## src/rtl/wb_pkg.sv

```systemverilog
// Shared types and constants for the writeback arbiter slice.
package wb_pkg;

    // Data width carried by a queued writeback request.
    localparam int WB_XLEN = 32;

    // Register x0 is hard-wired to zero and never written.
    localparam logic [4:0] REG_ZERO = 5'd0;

    typedef struct packed {
        logic [4:0]         rd;
        logic [WB_XLEN-1:0] data;
    } wb_req_t;

endpackage

```

## src/rtl/wb_fifo.sv

```systemverilog
// Synchronous FIFO of writeback requests; DEPTH must be a power of two so the
// pointers wrap naturally.
module wb_fifo
    import wb_pkg::*;
#(
    parameter int DEPTH = 2
) (
    input  logic    clk,
    input  logic    reset,
    input  logic    push,
    input  logic    pop,
    input  wb_req_t din,
    output logic    full,
    output logic    empty,
    output wb_req_t head
);

    localparam int PW = (DEPTH > 1) ? $clog2(DEPTH) : 1;
    localparam int CW = $clog2(DEPTH + 1);
    localparam logic [CW-1:0] COUNT_FULL = CW'(DEPTH);

    wb_req_t       mem [DEPTH];
    logic [PW-1:0] wr_ptr;
    logic [PW-1:0] rd_ptr;
    logic [CW-1:0] count;
    logic          push_ok;
    logic          pop_ok;

    // Status flags and qualified push/pop strobes.
    always_comb begin
        full    = (count == COUNT_FULL);
        empty   = (count == '0);
        push_ok = push && !full;
        pop_ok  = pop && !empty;
        head    = mem[rd_ptr];
    end

    // Storage write; contents need no reset since count gates visibility.
    always_ff @(posedge clk) begin
        if (push_ok) begin
            mem[wr_ptr] <= din;
        end
    end

    // Pointer and occupancy tracking.
    always_ff @(posedge clk) begin
        if (reset) begin
            wr_ptr <= '0;
            rd_ptr <= '0;
            count  <= '0;
        end else begin
            if (push_ok) begin
                wr_ptr <= wr_ptr + 1'b1;
            end
            if (pop_ok) begin
                rd_ptr <= rd_ptr + 1'b1;
            end
            case ({push_ok, pop_ok})
                2'b10:   count <= count + 1'b1;
                2'b01:   count <= count - 1'b1;
                default: count <= count;
            endcase
        end
    end

endmodule

```

## src/rtl/wb_arbiter.sv

```systemverilog
// Writeback-port arbiter: merges single-cycle ALU results and queued
// long-latency results into the registered regfile write port, with a
// starvation counter that eventually forces the queue head through.
module wb_arbiter
    import wb_pkg::*;
#(
    parameter int XLEN         = 32,
    parameter int FIFO_DEPTH   = 2,
    parameter int STARVE_LIMIT = 4
) (
    input  logic            clk,
    input  logic            reset,
    input  logic            alu_valid,
    input  logic [4:0]      alu_rd,
    input  logic [XLEN-1:0] alu_data,
    output logic            alu_stall,
    input  logic            lu_valid,
    output logic            lu_ready,
    input  logic [4:0]      lu_rd,
    input  logic [XLEN-1:0] lu_data,
    output logic            we3,
    output logic [4:0]      a3,
    output logic [XLEN-1:0] wd3,
    output logic            lu_pending
);

    localparam int SW = $clog2(STARVE_LIMIT + 1);
    localparam logic [SW-1:0] STARVE_MAX = SW'(STARVE_LIMIT);

    logic          fifo_full;
    logic          fifo_empty;
    logic          fifo_push;
    logic          fifo_pop;
    wb_req_t       fifo_head;
    wb_req_t       lu_req;
    logic [SW-1:0] starve_cnt;
    logic          wr_en;
    wb_req_t       wr_req;

    wb_fifo #(
        .DEPTH(FIFO_DEPTH)
    ) u_fifo (
        .clk  (clk),
        .reset(reset),
        .push (fifo_push),
        .pop  (fifo_pop),
        .din  (lu_req),
        .full (fifo_full),
        .empty(fifo_empty),
        .head (fifo_head)
    );

    // Handshake and stall signals, derived from registered state only.
    always_comb begin
        lu_pending = !fifo_empty;
        lu_ready   = !reset && !fifo_full;
        alu_stall  = !reset && lu_pending && (starve_cnt == STARVE_MAX);
        fifo_push  = lu_valid && lu_ready && (lu_rd != REG_ZERO);
        lu_req     = '{rd: lu_rd, data: lu_data};
    end

    // Priority selection: starved queue head, then ALU, then queue head.
    always_comb begin
        fifo_pop = 1'b0;
        wr_en    = 1'b0;
        wr_req   = '0;
        if (alu_stall) begin
            fifo_pop = 1'b1;
            wr_en    = 1'b1;
            wr_req   = fifo_head;
        end else if (alu_valid && (alu_rd != REG_ZERO)) begin
            wr_en  = 1'b1;
            wr_req = '{rd: alu_rd, data: alu_data};
        end else if (lu_pending) begin
            fifo_pop = 1'b1;
            wr_en    = 1'b1;
            wr_req   = fifo_head;
        end
    end

    // Starvation counter: counts ALU wins over a waiting queue head.
    always_ff @(posedge clk) begin
        if (reset || fifo_empty) begin
            starve_cnt <= '0;
        end else if (fifo_pop) begin
            starve_cnt <= '0;
        end else if (wr_en && (starve_cnt < STARVE_MAX)) begin
            starve_cnt <= starve_cnt + 1'b1;
        end
    end

    // Registered regfile write port; address/data hold when idle.
    always_ff @(posedge clk) begin
        if (reset) begin
            we3 <= 1'b0;
            a3  <= '0;
            wd3 <= '0;
        end else if (wr_en) begin
            we3 <= 1'b1;
            a3  <= wr_req.rd;
            wd3 <= wr_req.data;
        end else begin
            we3 <= 1'b0;
        end
    end

endmodule

```

## config.mk

```make
export PLATFORM = ihp-sg13g2
export DESIGN_NAME = wb_arbiter
export DESIGN_NICKNAME = d
export VERILOG_FILES = /design/src/rtl/wb_pkg.sv /design/src/rtl/wb_fifo.sv /design/src/rtl/wb_arbiter.sv
export SDC_FILE = /design/constraint.sdc
export NUM_CORES = 1
export LEC_CHECK = 0
export BUFFER_PORTS_ARGS = -buffer_cell sg13g2_buf_2
export CAP_MARGIN = 20
export CORE_UTILIZATION = 56
export DETAILED_ROUTE_END_ITERATION = 8
export PLACE_DENSITY = 0.86
export RECOVER_POWER = 25
export SLEW_MARGIN = 20
export SYNTH_ARGS = -nofsm -noshare
export SYNTH_HDL_FRONTEND = slang
export SYNTH_SLANG_ARGS = --single-unit
```

## constraint.sdc

```tcl
create_clock -name clk -period 1.6 [get_ports clk]
set_input_delay 0.08 -clock clk [delete_from_list [all_inputs] [get_ports clk]]
set_output_delay 0.08 -clock clk [all_outputs]
set_load 0.02 [all_outputs]
```

## ihp-sg13g2_excerpts/config.mk

```make
# Some lines of ihp-sg13g2/config.mk
# The design's config.mk overrides what is set with ?=.
export DONT_USE_CELLS += \
sg13g2_lgcp_1 \
sg13g2_sighold \
sg13g2_slgcp_1 \
sg13g2_dfrbp_2
export MIN_ROUTING_LAYER    ?= Metal2
export MAX_ROUTING_LAYER    ?= Metal5
```

## ihp-sg13g2_excerpts/tech.lef

```lef
# Some lines of ihp-sg13g2/lef/sg13g2_tech.lef
LAYER Metal1
  TYPE ROUTING ;
  DIRECTION HORIZONTAL ;
  PITCH 0.42 ;
  WIDTH 0.16 ;
END Metal1
LAYER Metal2
  TYPE ROUTING ;
  DIRECTION VERTICAL ;
  PITCH 0.48 ;
  WIDTH 0.20 ;
END Metal2
LAYER Metal3
  TYPE ROUTING ;
  DIRECTION HORIZONTAL ;
  PITCH 0.42 ;
  WIDTH 0.20 ;
END Metal3
LAYER Metal4
  TYPE ROUTING ;
  DIRECTION VERTICAL ;
  PITCH 0.48 ;
  WIDTH 0.20 ;
END Metal4
LAYER Metal5
  TYPE ROUTING ;
  DIRECTION HORIZONTAL ;
  PITCH 0.42 ;
  WIDTH 0.20 ;
END Metal5
# Some lines of ihp-sg13g2/lef/sg13g2_stdcell.lef
SITE CoreSite
  CLASS CORE ;
  SIZE 0.48 BY 3.78 ;
END CoreSite
```

## ihp-sg13g2_excerpts/setRC.tcl

```tcl
# Some lines of ihp-sg13g2/setRC.tcl
# Resistance in kohm and capacitance in pF, per um of wire. Final timing uses extracted values instead.
set_layer_rc -layer Metal2 -resistance 2.53519E-03 -capacitance 1.69121E-04
set_layer_rc -layer Metal3 -resistance 1.54329E-03 -capacitance 1.82832E-04
set_layer_rc -layer Metal4 -resistance 6.31424E-04 -capacitance 1.66454E-04
set_layer_rc -layer Metal5 -resistance 6.84051E-04 -capacitance 8.57431E-05
set_wire_rc -signal -resistance 2.07259E-03 -capacitance 1.73072E-04
set_wire_rc -clock -resistance 2.48603E-03 -capacitance 1.44812E-04
```

## ihp-sg13g2_excerpts/cells.lib

```liberty
/* Parts of the Liberty data used for synthesis and timing (excerpt, values as in the source).
   Cells: for some kinds of gate, the type with the most total area after synthesis of the first
   run. It also covers part of the worst setup path after layout of the first run. Some of that
   path's arcs have their delay table, with only the index points near the path's slews and loads.
   Of an arc's conditions, only those that set its delay on the path are kept. The other tables are
   samples, cut to their first index points. Other cells, attributes and tables are omitted. */
/* ihp-sg13g2/lib/sg13g2_stdcell_typ_1p20V_25C.lib */
library (sg13g2_stdcell_typ_1p20V_25C) {
  delay_model : table_lookup;
  capacitive_load_unit (1,pf);
  leakage_power_unit : "1pW";
  time_unit : "1ns";
  voltage_unit : "1V";
  nom_temperature : 25;
  nom_voltage : 1.2;
  operating_conditions (sg13g2_stdcell_typ_1p20V_25C) {
    process : 1;
    temperature : 25;
    voltage : 1.2;
  }
  power_lut_template (POWER_7x7ds1) {
    variable_1 : input_transition_time;
    variable_2 : total_output_net_capacitance;
  }
  lu_table_template (TIMING_DELAY_7x7ds1) {
    variable_1 : input_net_transition;
    variable_2 : total_output_net_capacitance;
  }
  power_lut_template (passive_POWER_7x1ds1) {
    variable_1 : input_transition_time;
  }
  cell (sg13g2_buf_1) {
    area : 7.2576;
    pin (X) {
      direction : "output";
      function : "A";
      timing () {
        related_pin : "A";
        timing_sense : positive_unate;
        timing_type : combinational;
        cell_rise (TIMING_DELAY_7x7ds1) {
          index_1 ("0.174, 0.3294, 0.6408");
          index_2 ("0.0648, 0.108");
          values ( \
            "0.286279, 0.406452", \
            "0.317797, 0.437829", \
            "0.363637, 0.483223" \
          );
        }
      }
    }
    pin (A) {
      direction : "input";
      capacitance : 0.00226339;
    }
  }
  cell (sg13g2_dfrbpq_1) {
    area : 48.9888;
    cell_leakage_power : 510.516;
    pin (Q) {
      direction : "output";
      function : "IQ";
      timing () {
        related_pin : "CLK";
        timing_sense : non_unate;
        timing_type : rising_edge;
        cell_fall (TIMING_DELAY_7x7ds1) {
          index_1 ("0.0186, 0.0966, 0.174");
          index_2 ("0.001, 0.0234, 0.039");
          values ( \
            "0.154285, 0.209118, 0.243731", \
            "0.191894, 0.246853, 0.281603", \
            "0.217177, 0.272107, 0.306819" \
          );
        }
      }
    }
    pin (CLK) {
      direction : "input";
      capacitance : 0.00276968;
      internal_power () {
        rise_power (passive_POWER_7x1ds1) {
          index_1 ("0.0186, 0.0966, 0.174");
          values ( \
            "0.0110468, 0.0106605, 0.0106869" \
          );
        }
      }
    }
    pin (D) {
      direction : "input";
      capacitance : 0.00141962;
    }
    pin (RESET_B) {
      direction : "input";
      capacitance : 0.00508666;
    }
    ff (IQ,IQN) {
      clear : "RESET_B'";
      clocked_on : "CLK";
      next_state : "D";
    }
  }
  cell (sg13g2_inv_1) {
    area : 5.4432;
    pin (Y) {
      direction : "output";
      function : "!(A)";
      timing () {
        related_pin : "A";
        timing_sense : negative_unate;
        timing_type : combinational;
        cell_rise (TIMING_DELAY_7x7ds1) {
          index_1 ("0.0186, 0.0966, 0.174");
          index_2 ("0.001, 0.0234");
          values ( \
            "0.0205647, 0.0848969", \
            "0.0398334, 0.127379", \
            "0.0494593, 0.16103" \
          );
        }
      }
    }
    pin (A) {
      direction : "input";
      capacitance : 0.00286745;
    }
  }
  cell (sg13g2_mux2_1) {
    area : 18.144;
    cell_leakage_power : 246.339;
    pin (X) {
      direction : "output";
      function : "(!S*A0)+(S*A1)";
      timing () {
        related_pin : "S";
        timing_sense : negative_unate;
        timing_type : combinational;
        when : "(A0 * !A1)";
        cell_fall (TIMING_DELAY_7x7ds1) {
          index_1 ("0.174, 0.3294");
          index_2 ("0.001, 0.0234, 0.039");
          values ( \
            "0.193266, 0.259153, 0.295551", \
            "0.223782, 0.289763, 0.326061" \
          );
        }
      }
      internal_power () {
        related_pin : "S";
        rise_power (POWER_7x7ds1) {
          index_1 ("0.0186, 0.0966, 0.174");
          index_2 ("0.001, 0.0234");
          values ( \
            "0.00907677, 0.00945737", \
            "0.00898543, 0.00934673", \
            "0.00895423, 0.00924473" \
          );
        }
      }
    }
    pin (A0) {
      direction : "input";
      capacitance : 0.00278055;
    }
    pin (A1) {
      direction : "input";
      capacitance : 0.00288461;
    }
    pin (S) {
      direction : "input";
      capacitance : 0.00505031;
    }
  }
  cell (sg13g2_nor2_1) {
    area : 7.2576;
    pin (Y) {
      direction : "output";
      function : "!(A+B)";
      timing () {
        related_pin : "A";
        timing_sense : negative_unate;
        timing_type : combinational;
        cell_fall (TIMING_DELAY_7x7ds1) {
          index_1 ("0.0186, 0.0966");
          index_2 ("0.001, 0.0234, 0.039");
          values ( \
            "0.025147, 0.0766595, 0.111257", \
            "0.0514367, 0.123247, 0.160424" \
          );
        }
      }
    }
    pin (A) {
      direction : "input";
      capacitance : 0.00304068;
    }
    pin (B) {
      direction : "input";
      capacitance : 0.00291906;
    }
  }
  cell (sg13g2_nor2_2) {
    area : 10.8864;
    pin (Y) {
      direction : "output";
      function : "!(A+B)";
      timing () {
        related_pin : "B";
        timing_sense : negative_unate;
        timing_type : combinational;
        cell_rise (TIMING_DELAY_7x7ds1) {
          index_1 ("0.0186, 0.0966");
          index_2 ("0.039, 0.0648, 0.108");
          values ( \
            "0.144975, 0.219761, 0.344584", \
            "0.179925, 0.255235, 0.380412" \
          );
        }
      }
    }
    pin (A) {
      direction : "input";
      capacitance : 0.00580332;
    }
    pin (B) {
      direction : "input";
      capacitance : 0.00560432;
    }
  }
  cell (sg13g2_nor3_1) {
    area : 9.072;
    cell_leakage_power : 95.0841;
    pin (Y) {
      direction : "output";
      function : "!(A+B+C)";
    }
    pin (A) {
      direction : "input";
      capacitance : 0.00301098;
    }
    pin (B) {
      direction : "input";
      capacitance : 0.00302226;
    }
    pin (C) {
      direction : "input";
      capacitance : 0.00289876;
    }
  }
  cell (sg13g2_or3_2) {
    area : 14.5152;
    pin (X) {
      direction : "output";
      function : "(A+B+C)";
      timing () {
        related_pin : "B";
        timing_sense : positive_unate;
        timing_type : combinational;
        cell_fall (TIMING_DELAY_7x7ds1) {
          index_1 ("0.0186, 0.0966");
          index_2 ("0.001, 0.0468, 0.078");
          values ( \
            "0.162252, 0.253196, 0.29382", \
            "0.19095, 0.282222, 0.323342" \
          );
        }
      }
    }
    pin (A) {
      direction : "input";
      capacitance : 0.00258569;
    }
    pin (B) {
      direction : "input";
      capacitance : 0.00252154;
    }
    pin (C) {
      direction : "input";
      capacitance : 0.00239671;
    }
  }
}
```

# Word level (Yosys, flattened, before mapping)
# Memory sizes are Yosys's and may differ from the RTL's. A register that Yosys moved wholly into a read port is not among the register bits.
# Cells that the tools add are included.
[word_totals]
mem_bits_rw = 74
wordCells = 50
in_bits = 78
out_inout_bits = 41
rom_bits = 0
latch_bits = 0
register_bits = 45
memories = 1
[memory_table]
columns = ["name", "words", "width", "rd", "rd_clocked_by_memory_dff", "wr", "line", "text"]
rows = [
  ["u_fifo.mem", 2, 37, 1, 1, 1, "wb_fifo.sv:22", "wb_req_t mem [DEPTH];"],
]
[op_classes]
shifts = 0
n_div = 0
n_eq_ne = 4
n_mul = 0
order_cmp = 1
add_sub_neg = 5
n_bitwise = 0
n_reduce_logical = 18
n_mux = 14
[op_table]
columns = ["op", "n"]
rows = [
  ["2-to-1 mux 37 bit", 3],
  ["2-to-1 mux 1 bit", 10],
  ["nonzero test 5 bit", 2],
  ["logical AND 1 bit", 9],
  ["equality test 2 bit, second input constant", 2],
  ["one-hot mux 2 bit (2 select lines)", 1],
  ["adder 3 x 1 -> 3 bit, second input constant", 1],
  ["equality test 3 bit, second input constant", 1],
  ["zero test 1 bit", 3],
  ["< comparator 3 bit, second input constant", 1],
  ["adder 1 bit, second input constant", 2],
  ["adder 2 x 1 -> 2 bit, second input constant", 1],
  ["equality test 2 x 1 -> 1 bit, second input constant", 1],
  ["zero test 2 bit", 1],
  ["nonzero test 2 bit", 1],
  ["OR reduction 2 bit", 1],
  ["subtractor 2 x 1 -> 2 bit, second input constant", 1],
  ["logical OR 1 bit", 1],
]

# Logic depth before layout (Yosys ltp)
# Gate-level depths: netlist of the first run.
[logic_depth]
ltp_word = 8
ltp_mapped = 9

# Hierarchy
# A second synthesis of the first run with hierarchy kept.
[hier_totals]
cells_unflattened = 461
hier_area_um2 = 10249.5
[modules_own_cells]
columns = ["module", "cells_each", "seq_area_each_um2", "area_each_um2", "instances"]
rows = [
  ["wb_fifo", 227, 3870.1, 6502.8, 1],
  ["wb_arbiter", 234, 2008.5, 3746.7, 1],
]

# Worst setup path before layout of the first run
# No wires, ideal clock.
[synth_path]
path_kind = "reg-to-reg"
start = "reg u_fifo.count[0]"
end = "reg a3[4]"
setup_time_ns = 0.131
synth_period_minus_slack_ns = 1.116
path_stages_with_launch = 10
slack_ns = 0.484
required_time_ns = 1.469
arrival_ns = 0.985
cell_sequence = "dfrbpq_1 > buf_8 > nor2_2 > or4_1 > buf_2 > mux2_1 > buf_8 > buf_8 > nor2_1 > nor4_2"
[synth_between]
elab_chain_len = 5
elab_cells_between_ends = 10
classes_between = "mux: 6; reduce/logical: 4"
[synth_rtl]
columns = ["element", "line", "text"]
rows = [
  ["start, declared", "wb_fifo.sv:25", "logic [CW-1:0] count;"],
  ["start signal, assigned", "wb_fifo.sv:59", "2'b10: count <= count + 1'b1;"],
  ["start signal, assigned", "wb_fifo.sv:60", "2'b01: count <= count - 1'b1;"],
  ["start signal, assigned", "wb_fifo.sv:61", "default: count <= count;"],
  ["zero test 2 bit *", "wb_fifo.sv:32", "empty = (count == '0);"],
  ["zero test 1 bit", "wb_arbiter.sv:55", "lu_pending = !fifo_empty;"],
  ["logical AND 1 bit (2 in series)", "wb_arbiter.sv:57", "alu_stall = !reset && lu_pending && (starve_cnt == STARVE_MAX);"],
  ["2-to-1 mux 37 bit / 2-to-1 mux 1 bit (equally long branches)", "wb_arbiter.sv:67", "if (alu_stall) begin"],
  ["end signal, assigned", "wb_arbiter.sv:100", "a3 <= wr_req.rd;"],
  ["end, declared", "wb_arbiter.sv:22", "output logic [4:0] a3,"],
]
# Every way passes the cells marked *; elsewhere a longest branch is shown, timed or not.
# A chain may end at the register's enable or synchronous reset.

# Worst setup path after layout of the first run
[layout_path]
start = "reg u_fifo.count[1]"
end = "mem u_fifo.mem[0][2] in the netlist's numbering"
[layout_between]
elab_chain_len = 8
[layout_rtl]
columns = ["element", "line", "text"]
rows = [
  ["equality test 2 bit *", "wb_fifo.sv:31", "full = (count == COUNT_FULL);"],
  ["zero test 1 bit *", "wb_fifo.sv:33, wb_arbiter.sv:56", ""],
  ["logical AND 1 bit", "wb_arbiter.sv:56", "lu_ready = !reset && !fifo_full;"],
  ["logical AND 1 bit (2 in series)", "wb_arbiter.sv:58", "fifo_push = lu_valid && lu_ready && (lu_rd != REG_ZERO);"],
  ["logical AND 1 bit *", "wb_fifo.sv:33", "push_ok = push && !full;"],
  ["2-to-1 mux 1 bit *", "wb_fifo.sv:40", "if (push_ok) begin"],
  ["2-to-1 mux 1 bit (not written as such) *", "wb_fifo.sv:41", "mem[wr_ptr] <= din;"],
  ["end, declared", "wb_fifo.sv:22", ""],
]
# Marked as above.

# The excerpt's cells in the synthesized netlist of the first run
[synth_cell_usage]
columns = ["lib_cell", "n", "area_um2"]
rows = [
  ["dfrbpq_1", 120, 5878.7],
  ["mux2_1", 114, 2068.4],
  ["nor3_1", 75, 680.4],
  ["nor2_1", 46, 333.8],
  ["buf_1", 16, 116.1],
  ["inv_1", 7, 38.1],
  ["nor2_2", 3, 32.7],
  ["or3_2", 1, 14.5],
  ["other types (20)", 90, 1422.5],
  ["total", 472, 10585.2],
]

# Worst setup path after layout of the first run, arc by arc
# Extracted parasitics: loads include the wires, and delays are computed at the effective capacitance, not at the whole load.
[layout_launch]
path_kind = "reg-to-reg"
launch_clk_at_ns = 0.4238
[layout_path_arcs]
columns = ["lib_cell", "pins", "edges", "input_wire_delay_ns", "input_slew_ns", "fanout", "output_load_pF", "cell_delay_ns"]
rows = [
  ["dfrbpq_1", "CLK to Q", "rise to fall", 0.0000, 0.0362, 5, 0.0226, 0.2154],
  ["inv_1", "A to Y", "fall to rise", 0.0005, 0.0767, 2, 0.0110, 0.0714],
  ["nor2_1", "A to Y", "rise to fall", 0.0000, 0.0610, 3, 0.0131, 0.0732],
  ["or3_2", "B to X", "fall to fall", 0.0002, 0.0662, 3, 0.0176, 0.2127],
  ["nor2_2", "B to Y", "fall to rise", 0.0001, 0.0618, 6, 0.0488, 0.1921],
  ["buf_1", "A to X", "rise to rise", 0.0014, 0.2139, 8, 0.0695, 0.3069],
  ["mux2_1", "S to X", "rise to fall", 0.0007, 0.2866, 1, 0.0063, 0.2310],
]
[layout_capture]
arrival_ns = 1.7295
required_time_ns = 1.9026
slack_ns = 0.1731

==> impl_metrics.env, run 1 <==
export IMPL_power_share_clock_pct=27.9
export IMPL_setup_tns_final_ps=0
export IMPL_synthMostInstantiatedCell="sg13g2_dfrbpq_1"
export IMPL_final_cell_area_um2=14300
export IMPL_synth_sequential_area_ratio_pct=55.5
export IMPL_critical_path_startpoint_type="register"
export IMPL_switching_power_mw=1.68
export IMPL_failed_checks="fanout limit"
export IMPL_layout_core_utilization_pct=76.6
export IMPL_worst_slew_margin_rel_pct=88.4
export IMPL_reg2reg_from="u_fifo.count[1]$_SDFFE_PP0P_"
export IMPL_floorplan_die_width_um=172
export IMPL_layout_worst_path_cycle_share_pct=89.2
export IMPL_placement_io_buffers=118
export IMPL_drive_above_1_share_pct=18.2
export IMPL_cts_path_max_buffers=3
export IMPL_grt_max_degree=17
export IMPL_floorplan_core_area_um2=18600
export IMPL_post_placement_setup_slack_ps=185
export IMPL_holdCritStartpoint="lu_valid"
export IMPL_internal_power_mw=7.05
export IMPL_detailedPlacementHpwl_mm=16.4
export IMPL_seqPwrFrac_pct=58.5
export IMPL_critical_path_startpoint="u_fifo.count[1]$_SDFFE_PP0P_"
export IMPL_grt_use_total_pct=11.3
export IMPL_1st_iter_drt_viols=302
export IMPL_wl_metal3_mm=9.74
export IMPL_drv_cap=0
export IMPL_drv_fanout=1
export IMPL_vias=4875
export IMPL_worst_slack_ps=173
export IMPL_layout_cells_non_filler=855
export IMPL_overflow=0
export IMPL_outcome="complete, but fails checks"
export IMPL_die_area_um2=29800
export IMPL_tritoncts="done"
export IMPL_routed_via_count_divided_by_cell_count=5.70
export IMPL_synthesis_yosys_warnings=1
export IMPL_clock_root_buffer="sg13g2_buf_4"
export IMPL_vias_in_the_first_global_route=5266
export IMPL_final_setup_vio_count=0
export IMPL_synth_top_cells_by_count="120 x sg13g2_dfrbpq_1, 114 x sg13g2_mux2_1, 75 x sg13g2_nor3_1, 46 x sg13g2_nor2_1, 26 x sg13g2_nor4_1"
export IMPL_syn_to_final_growth_pct=34.8
export IMPL_worstPathArrival_ps=1730
export IMPL_worst_setup_path_type="register to register"
export IMPL_gp_congestion=0.535
export IMPL_timing_hold_worst_class="input port to register"
export IMPL_antenna_found_initial=0
export IMPL_initial_utilization_pct=56.9
export IMPL_place_area_um2=12200
export IMPL_data_required_time_of_the_worst_path_ps=1900
export IMPL_unrepaired_setup_endpoints_after_global_routing="no"
export IMPL_cp_max_fo=8
export IMPL_ys_ff_latch=120
export IMPL_combinationalPowerShare_pct=13.6
export IMPL_syn_instance_count=472
export IMPL_dpl_cell_count=723
export IMPL_grt_first_pass_wirelength_mm=37.7
export IMPL_wirelength_mm=23.8
export IMPL_drt_pass_1_iters=4
export IMPL_nFillCells=734
export IMPL_synthDistinctLibCells=28
export IMPL_drt_wirelength_per_cell_um=27.9
export IMPL_holdWs_ps=43.9
export IMPL_nets=927
export IMPL_period_needed_ps=1430
export IMPL_critPathCaptureType="register"
export IMPL_wl_metal2_mm=13.2
export IMPL_clk_pin_slew_ps=40
export IMPL_p_sw_share_pct=19.2
export IMPL_post_cts_repair_setup_buffers=0
export IMPL_worst_voltage_drop_across_the_vdd_grid_mv=9.77
export IMPL_die_h_um=172
export IMPL_netlist_area_leader_share_pct=55.5
export IMPL_htree_levels=5
export IMPL_avgSynthCellArea_um2=22.4
export IMPL_wl_metal4_um=900
export IMPL_yosys_most_used_dff="sg13g2_dfrbpq_1"
export IMPL_worst_pin_slew_ps=291
export IMPL_finalHoldViolCount=0
export IMPL_fmax_mhz=701
export IMPL_post_synth_top_area_cell="sg13g2_dfrbpq_1"
export IMPL_power_per_cell_area_nw_per_um2=612
export IMPL_ranking_of_synthesized_cells_by_area="sg13g2_dfrbpq_1 56%, sg13g2_mux2_1 20%, sg13g2_nor3_1 6.4%"
export IMPL_drc_errors=0
export IMPL_cts_inserted_buffers=49
export IMPL_clock_skew_final_ps=10.0
export IMPL_design_power_total_mw=8.73
export IMPL_antenna_violating_nets_post_route=0
export IMPL_antenna_cells_inserted=0
export IMPL_fp_row_count=36
export IMPL_worstSkewPairLatency_ps=430
export IMPL_top_level_port_count=119
export IMPL_nWellTaps=0
export IMPL_power_leakage_nw=388
export IMPL_synthesis_area_um2=10600
export IMPL_report_final_slew_viol_count=0
export IMPL_cts_num_sinks=120
==> state kept, by name (all words and copies together) (netlist names), named ones only <==
signal	count
u_fifo.mem	74
starve_cnt	3
a3	5
u_fifo.count	2
wd3	32
we3	1
u_fifo.wr_ptr	1
u_fifo.rd_ptr	1
==> area by class of cell <==
class / instances / area, um2 / area share (%)
sequential: 120 / 5880 / 41.2
multi-input combinational: 302 / 3910 / 27.4
timing repair buffer: 248 / 2660 / 18.7
tie: 120 / 871 / 6.10
clock buffer: 49 / 856 / 6.00
inverter: 8 / 49.0 / 0.343
clock inverter: 8 / 43.5 / 0.305
==> placed cells by master (no fill, tap or decap) <==
| master | count |
|---|---|
| sg13g2_or2_2 | 1 |
| sg13g2_nand3_1 | 2 |
| sg13g2_o21ai_1 | 2 |
| sg13g2_a21oi_1 | 7 |
| sg13g2_buf_1 | 81 |
| sg13g2_buf_4 | 33 |
| sg13g2_dfrbpq_1 | 120 |
| sg13g2_nor3_1 | 75 |
| sg13g2_nor4_2 | 10 |
| sg13g2_nand2_1 | 4 |
| sg13g2_a21o_1 | 1 |
| sg13g2_xnor2_1 | 2 |
| sg13g2_nand3b_1 | 2 |
| sg13g2_nor2b_1 | 1 |
| sg13g2_dlygate4sd3_1 | 75 |
| sg13g2_or2_1 | 1 |
| sg13g2_tiehi | 120 |
| sg13g2_mux2_1 | 114 |
| sg13g2_nor4_1 | 27 |
| sg13g2_buf_8 | 17 |
| sg13g2_inv_1 | 15 |
| sg13g2_nor2_1 | 47 |
| sg13g2_inv_4 | 1 |
| sg13g2_or4_1 | 2 |
| sg13g2_xor2_1 | 1 |
| sg13g2_or3_2 | 1 |
| sg13g2_buf_2 | 91 |
| sg13g2_nor2_2 | 2 |
==> kinds of logic (layout without fill, tap and decap cells) <==
| family | Yosys count | count (layout) | share of synthesized area, % |
|---|---|---|---|
| mux | 114 | 114 | 19.5 |
| xor+xnor | 3 | 3 | 0.411 |
| buf+inv | 49 | 313 | 7.35 |
| simple gates | 175 | 175 | 16.2 |
| other cells | 1 | 120 | 0.0686 |
| compound gates | 10 | 10 | 0.891 |
| flops | 120 | 120 | 55.5 |
==> worst max-delay path, stage by stage (launching register included) <==
cell	delay, ps
sg13g2_dfrbpq_1	220
sg13g2_inv_1	70
sg13g2_nor2_1	70
sg13g2_or3_2	210
sg13g2_nor2_2	190
sg13g2_buf_1	310
sg13g2_mux2_1	230
==> power by group through the flow <==
stage                     Clock, mW  Sequential [mW]  Combinational (mW)
after global routing           2.62             5.15                1.30
final                          2.43             5.10                1.19
after detailed placement          0             5.14                1.06
after CTS                      2.43             5.10                1.19
after global placement            0             5.10                1.02
after floorplan                   0             5.09               0.772
==> what timing repair did <==
action | CTS | global route
endpoints found under the hold margin | 112 | 0
resized for setup | 0 | 1
endpoints found under the setup margin | 0 | 1
hold buffers | 75 | 0
==> per-layer routing <==
| metal | GRT usage, % | part of all wire, % |
|---|---|---|
| Metal4 | 0.460 | 3.8 |
| Metal2 | 29.8 | 55 |
| Metal3 | 16.3 | 41 |
| Metal5 | 0 | 0 |
==> path summary, 6_finish.rpt <==
path / cells past startpoint / slack [ps] / end
worst max-delay path: 6 / 170 / u_fifo.mem[0][2]$_DFFE_PP_
worst min register to register: 1 / 320 / u_fifo.mem[0][34]$_DFFE_PP_
worst max register to register: 6 / 170 / u_fifo.mem[0][2]$_DFFE_PP_
worst min-delay path: 5 / 40 / u_fifo.wr_ptr$_SDFFE_PP0P_
No activity file was read; power rests on OpenSTA's default activity.
==> run 2, diff against run 1 <==
CORE_UTILIZATION = 55   (was 56)
PLACE_DENSITY = 0.85   (was 0.86)
SYNTH_HIERARCHICAL = 1   (was unset)
==> run 2 against run 1 <==
Power is 0.84% lower. Combinational power down 6%. Largest cell class unchanged. Non-clock buffer count increased by 2. The run still ends with fanout limit unresolved.
==> impl_metrics.env, run 2 <==
export IMPL_outcome="complete, but fails checks"
export IMPL_failed_checks="fanout limit"
export IMPL_die_area_um2=29400
export IMPL_finalHoldViolCount=0
export IMPL_top_register="u_fifo/mem"
export IMPL_crit_path_largest_cell_delay_ps=370
export IMPL_clock_skew_final_ps=13.0
export IMPL_data_required_time_of_the_worst_path_ps=1890
export IMPL_routed_via_count_divided_by_cell_count=5.49
export IMPL_unrepaired_setup_endpoints_after_global_routing="no"
export IMPL_final_setup_vio_count=0
export IMPL_floorplan_core_area_um2=18000
export IMPL_1st_iter_drt_viols=254
export IMPL_nets=926
export IMPL_ys_ff_latch=120
export IMPL_vias=4685
export IMPL_worst_voltage_drop_across_the_vdd_grid_mv=5.32
export IMPL_grt_first_pass_wirelength_mm=35.6
export IMPL_placement_io_buffers=118
export IMPL_wirelength_mm=23.2
export IMPL_drv_fanout=1
export IMPL_top_level_port_count=119
export IMPL_drive_above_1_share_pct=18.0
export IMPL_grt_max_degree=17
export IMPL_cp_max_fo=8
export IMPL_power_per_cell_area_nw_per_um2=612
export IMPL_worstSkewPairLatency_ps=430
export IMPL_antenna_violating_nets_post_route=0
export IMPL_die_h_um=172
export IMPL_tritoncts="done"
export IMPL_holdWs_ps=17.3
export IMPL_synth_top_cells_by_count="120 x sg13g2_dfrbpq_1, 113 x sg13g2_nand3_1, 105 x sg13g2_mux2_1, 38 x sg13g2_nand2_1, 11 x sg13g2_buf_2"
export IMPL_antenna_cells_inserted=0
export IMPL_drt_wirelength_per_cell_um=27.2
export IMPL_worstPathArrival_ps=1790
export IMPL_avgSynthCellArea_um2=22.2
export IMPL_clk_pin_slew_ps=40
export IMPL_htree_levels=5
export IMPL_worst_setup_path_type="input port to register"
export IMPL_antenna_found_initial=0
export IMPL_layout_worst_path_cycle_share_pct=94.0
export IMPL_setup_tns_final_ps=0
export IMPL_nWellTaps=0
export IMPL_cts_num_sinks=120
export IMPL_power_leakage_nw=357
export IMPL_detailedPlacementHpwl_mm=15.6
export IMPL_fmax_mhz=665
export IMPL_critical_path_top_delay_family="buffers and inverters"
export IMPL_synth_sequential_area_ratio_pct=57.4
export IMPL_critical_path_most_common_cell="sg13g2_buf_1"
export IMPL_synthesis_yosys_warnings=4
export IMPL_overflow=0
export IMPL_cts_path_max_buffers=3
export IMPL_post_cts_repair_setup_buffers=0
export IMPL_fp_row_count=35
export IMPL_grt_use_total_pct=10.9
export IMPL_worst_slack_ps=96.7
export IMPL_syn_instance_count=461
export IMPL_place_area_um2=12100
export IMPL_gp_congestion=0.504
export IMPL_critical_path_startpoint_type="input port"
export IMPL_synthMostInstantiatedCell="sg13g2_dfrbpq_1"
export IMPL_cts_inserted_buffers=49
export IMPL_worst_pin_slew_ps=287
export IMPL_period_needed_ps=1500
export IMPL_synthDistinctLibCells=31
export IMPL_critPathCaptureType="register"
export IMPL_worst_slew_margin_rel_pct=88.5
export IMPL_cpMaxStageDelayCell="sg13g2_dlygate4sd3_1"
export IMPL_layout_top_registers="u_fifo/mem (74), wd3 (32), a3 (5)"
export IMPL_vias_in_the_first_global_route=4970
export IMPL_yosys_most_used_dff="sg13g2_dfrbpq_1"
export IMPL_syn_to_final_growth_pct=37.8
export IMPL_synthesis_area_um2=10200
export IMPL_floorplan_die_width_um=172
export IMPL_report_final_slew_viol_count=0
export IMPL_drc_errors=0
export IMPL_clock_root_buffer="sg13g2_buf_4"
export IMPL_final_cell_area_um2=14100
export IMPL_largest_register_ff_count=74
export IMPL_cp_buffers_inverters=6
export IMPL_initial_utilization_pct=57.0
export IMPL_layout_cells_most_common_list="120 x sg13g2_dfrbpq_1, 120 x sg13g2_tiehi, 113 x sg13g2_nand3_1"
export IMPL_nFillCells=689
export IMPL_post_placement_setup_slack_ps=68.9
export IMPL_ranking_of_synthesized_cells_by_area="sg13g2_dfrbpq_1 57%, sg13g2_mux2_1 19%, sg13g2_nand3_1 10%"
export IMPL_post_synth_top_area_cell="sg13g2_dfrbpq_1"
export IMPL_netlist_area_leader_share_pct=57.4
export IMPL_drv_cap=0
export IMPL_timing_hold_worst_class="input port to register"
export IMPL_critical_path_cell_by_cell="dlygate4sd3_1 -> buf_1 -> or4_1 -> o21ai_1 -> a21oi_1 -> buf_2 -> buf_2 -> buf_1 -> buf_1 -> nand3_1 -> nand3_1"
export IMPL_drt_pass_1_iters=4
[run 2: area by class of cell]
class	instances	area, um2	share of cell area (%)
multi-input cells	304	3760	26.6
repair buffers	250	2700	19.1
flip-flops and latches	120	5880	41.6
inverters	3	18.1	0.128
clock inverters	8	43.5	0.308
clock buffers	49	856	6.06
tie cells	120	871	6.16
[run 2: worst paths after layout]
check,from,endpoint,slack [ps],cells after the start
setup / recovery,alu_rd[2],wd3[0]$_SDFFE_PP0P_,100,11
hold / removal,reset,u_fifo/wr_ptr$_SDFFE_PP0P_,20,3
setup reg to reg,u_fifo/count[0]$_SDFFE_PP0P_,u_fifo/mem[0][23]$_DFFE_PP_,100,9
hold reg to reg,wd3[13]$_SDFFE_PP0P_,wd3[13]$_SDFFE_PP0P_,300,2
[run 2: tightest hold or removal path, cell delays in order]
cell,delay (ps)
sg13g2_buf_2,90
sg13g2_buf_1,170
sg13g2_a21oi_1,60
[run 2: what timing repair did]
item	CTS	global route
resized for setup	0	4
hold endpoints to repair	111	0
endpoints found under the setup margin	0	24
hold buffers	74	0
[run 2: logic make-up after synthesis]
family	count (synthesis)	synth area share (%)
and+or+nand+nor	179	15.4
DFF	120	57.4
muxes	112	20.0
buffers and inverters	35	5.89
AOI/OAI and AO/OA	11	1.01
xor gates and xnor gates	2	0.283
other	2	0.142
[run 2: report_power, final]
| group | internal (mW) | switching [mW] |
|---|---|---|
| sequential | 4.89 | 0.233 |
| clock | 1.50 | 0.918 |
| combinational | 0.645 | 0.470 |
[run 2: routing by layer]
metal   GRT usage, %  up-vias  routed length [um]
Metal1             -     2399                   -
Metal2          30.0     2167               13600
Metal3          14.6      119                8740
Metal4         0.619        0                 890
Metal5             0        -                   0
[run 2: metrics by stage]
| step | cells | power (mW) | utilization, % |
|---|---|---|---|
| 6_report | 854 | 8.65 | 78.6 |
| 5_1_grt | 854 | 8.97 | 78.6 |
| 4_1_cts | 854 | 8.62 | 78.9 |
| 3_5_place_dp | 723 | 6.14 | 67.2 |
| 3_3_place_gp | 722 | 6.07 | 67.1 |
| 2_1_floorplan | 579 | 5.80 | - |
==> run 3, diff against run 2 <==
ABC_CLOCK_PERIOD_IN_PS = 1600   (was unset)
CORE_UTILIZATION = 57   (was 55)
CTS_BUF_LIST = sg13g2_buf_2   (was unset)
PLACE_DENSITY = 0.88   (was 0.85)
SKIP_LAST_GASP = 1   (was unset)
==> run 3 against run 2 <==
The flow still finishes with violations (fanout limit). Worst hold slack better by 41 ps. Register-to-register slack about the same. Clock-buffer cell count unchanged. Power down 12%. Sequential power about the same. Core utilization down 0.70 points. Sequential share of layout area up 1.1 points. Largest cell class unchanged. Largest power group unchanged.
==> impl_metrics.env, run 3 (same netlist as run 2, synthesis figures left out) <==
export IMPL_timing_hold_worst_class="input port to register"
export IMPL_fp_row_count=35
export IMPL_outcome="complete, but fails checks"
export IMPL_htree_levels=5
export IMPL_layout_top_registers="u_fifo/mem (74), wd3 (32), a3 (5)"
export IMPL_final_setup_vio_count=0
export IMPL_antenna_violating_nets_post_route=0
export IMPL_routed_via_count_divided_by_cell_count=5.55
export IMPL_worst_voltage_drop_across_the_vdd_grid_mv=4.16
export IMPL_failed_checks="fanout limit"
export IMPL_data_required_time_of_the_worst_path_ps=1880
export IMPL_r2r_end="u_fifo/mem[1][15]$_DFFE_PP_"
export IMPL_worst_slew_margin_rel_pct=90.0
export IMPL_gp_congestion=0.508
export IMPL_layout_cells_most_common_list="140 x sg13g2_buf_2, 120 x sg13g2_tiehi, 119 x sg13g2_dfrbpq_1"
export IMPL_placement_io_buffers=118
export IMPL_clock_skew_final_ps=29.1
export IMPL_nets=929
export IMPL_floorplan_core_area_um2=17700
export IMPL_syn_to_final_growth_pct=34.2
export IMPL_nWellTaps=0
export IMPL_worst_slack_ps=94.8
export IMPL_largest_register_ff_count=74
export IMPL_nFillCells=684
export IMPL_wl_metal4_mm=1.16
export IMPL_drt_pass_1_iters=4
export IMPL_setup_tns_final_ps=0
export IMPL_overflow=0
export IMPL_wl_metal2_mm=13.4
export IMPL_r2r_depth=8
export IMPL_finalHoldViolCount=0
export IMPL_drv_cap=0
export IMPL_worstSkewPairLatency_ps=430
export IMPL_grt_max_degree=17
export IMPL_clk_pin_slew_ps=60
export IMPL_top_register="u_fifo/mem"
export IMPL_power_per_cell_area_nw_per_um2=556
export IMPL_wl_metal3_mm=8.61
export IMPL_critical_path_startpoint="u_fifo/count[0]$_SDFFE_PP0P_"
export IMPL_critPathCaptureType="register"
export IMPL_worstPathArrival_ps=1790
export IMPL_period_needed_ps=1510
export IMPL_grt_use_total_pct=11.1
export IMPL_cts_num_sinks=120
export IMPL_fmax_mhz=664
export IMPL_cts_inserted_buffers=49
export IMPL_unrepaired_setup_endpoints_after_global_routing="no"
export IMPL_die_area_um2=28600
export IMPL_report_final_slew_viol_count=0
export IMPL_worstSetupEndpoint="u_fifo/mem[1][15]$_DFFE_PP_"
export IMPL_reg2reg_from="u_fifo/count[0]$_SDFFE_PP0P_"
export IMPL_grt_first_pass_wirelength_mm=35.6
export IMPL_drv_fanout=1
export IMPL_initial_utilization_pct=58.1
export IMPL_worst_setup_path_type="register to register"
export IMPL_vias_in_the_first_global_route=4996
export IMPL_post_placement_setup_slack_ps=102
export IMPL_vias=4757
export IMPL_detailedPlacementHpwl_mm=15.7
export IMPL_antenna_cells_inserted=0
export IMPL_drc_errors=0
export IMPL_timing_reg2reg_setup_slack_ps=90
export IMPL_clock_root_buffer="sg13g2_buf_2"
export IMPL_tritoncts="done"
export IMPL_layout_worst_path_cycle_share_pct=94.1
export IMPL_floorplan_die_width_um=169
export IMPL_die_h_um=169
export IMPL_drive_above_1_share_pct=18.4
export IMPL_top_level_port_count=119
export IMPL_worst_pin_slew_ps=251
export IMPL_critical_path_startpoint_type="register"
export IMPL_1st_iter_drt_viols=236
export IMPL_drt_wirelength_per_cell_um=27.0
export IMPL_most_common_cell_after_layout_fill_and_taps_aside="sg13g2_buf_2"
export IMPL_cp_max_fo=8
export IMPL_antenna_found_initial=0
export IMPL_wirelength_mm=23.1
export IMPL_top_layer="Metal5"
export IMPL_post_cts_repair_setup_buffers=0
export IMPL_power_leakage_nw=350
export IMPL_cts_path_max_buffers=3
[run 3: per-layer routing]
layer / global-route usage [%] / vias to the layer above
Metal1: - / 2389
Metal2: 30.8 / 2190
Metal3: 14.8 / 174
Metal4: 0.671 / 4
Metal5: 0 / -
[run 3: worst min-delay path by stage]
stage | cells past startpoint | start | endpoint
after global routing | 4 | alu_valid | starve_cnt[2]$_SDFFE_PP0P_
after floorplan | 1 | reset | u_fifo/count[0]$_SDFFE_PP0P_
after CTS | 3 | reset | u_fifo/count[0]$_SDFFE_PP0P_
after detailed placement | 2 | lu_data[26] | u_fifo/mem[0][26]$_DFFE_PP_
after global placement | 2 | lu_data[24] | u_fifo/mem[0][24]$_DFFE_PP_
final | 4 | alu_valid | starve_cnt[2]$_SDFFE_PP0P_
[run 3: final cells by class]
| type | instances | area [um2] | share of cell area, % |
|---|---|---|---|
| multi-input combinational | 304 | 3760 | 27.4 |
| clock inverter | 8 | 43.5 | 0.317 |
| timing repair buffer | 253 | 2730 | 19.9 |
| sequential | 120 | 5880 | 42.8 |
| inverter | 3 | 18.1 | 0.132 |
| tie | 120 | 871 | 6.33 |
| clock buffer | 49 | 445 | 3.23 |
[run 3: timing repair]
| action | in CTS | in global routing |
|---|---|---|
| hold buffers | 74 | 1 |
| resized for setup | 0 | 3 |
| endpoints found under the hold margin | 111 | 3 |
| setup endpoints to repair | 0 | 47 |
[run 3: per-stage QoR]
step	cells	hold slack (ps)	utilization, %	area [um2]	power, mW
floorplan	579	133	-	11100	5.80
global placement	725	276	68.6	12100	6.07
detailed placement	725	278	68.6	12100	6.14
CTS	856	19.5	78.2	13800	7.59
global route	857	39.1	77.9	13800	7.95
finish	857	58.2	77.9	13800	7.65
[run 3: report_power, final]
| group | internal, mW | switching (mW) | total (mW) |
|---|---|---|---|
| Combinational | 0.646 | 0.470 | 1.12 |
| Clock | 0.615 | 0.809 | 1.42 |
| Sequential | 4.87 | 0.232 | 5.11 |
[run 3: worst max-delay path: stages (launching register included)]
cell and delay (ps):
sg13g2_dfrbpq_2 230, sg13g2_nand2b_2 120, sg13g2_inv_2 50, sg13g2_nor2_1 90
sg13g2_and3_1 170, sg13g2_nand3_1 130, sg13g2_buf_2 170, sg13g2_buf_1 220
sg13g2_mux2_1 190
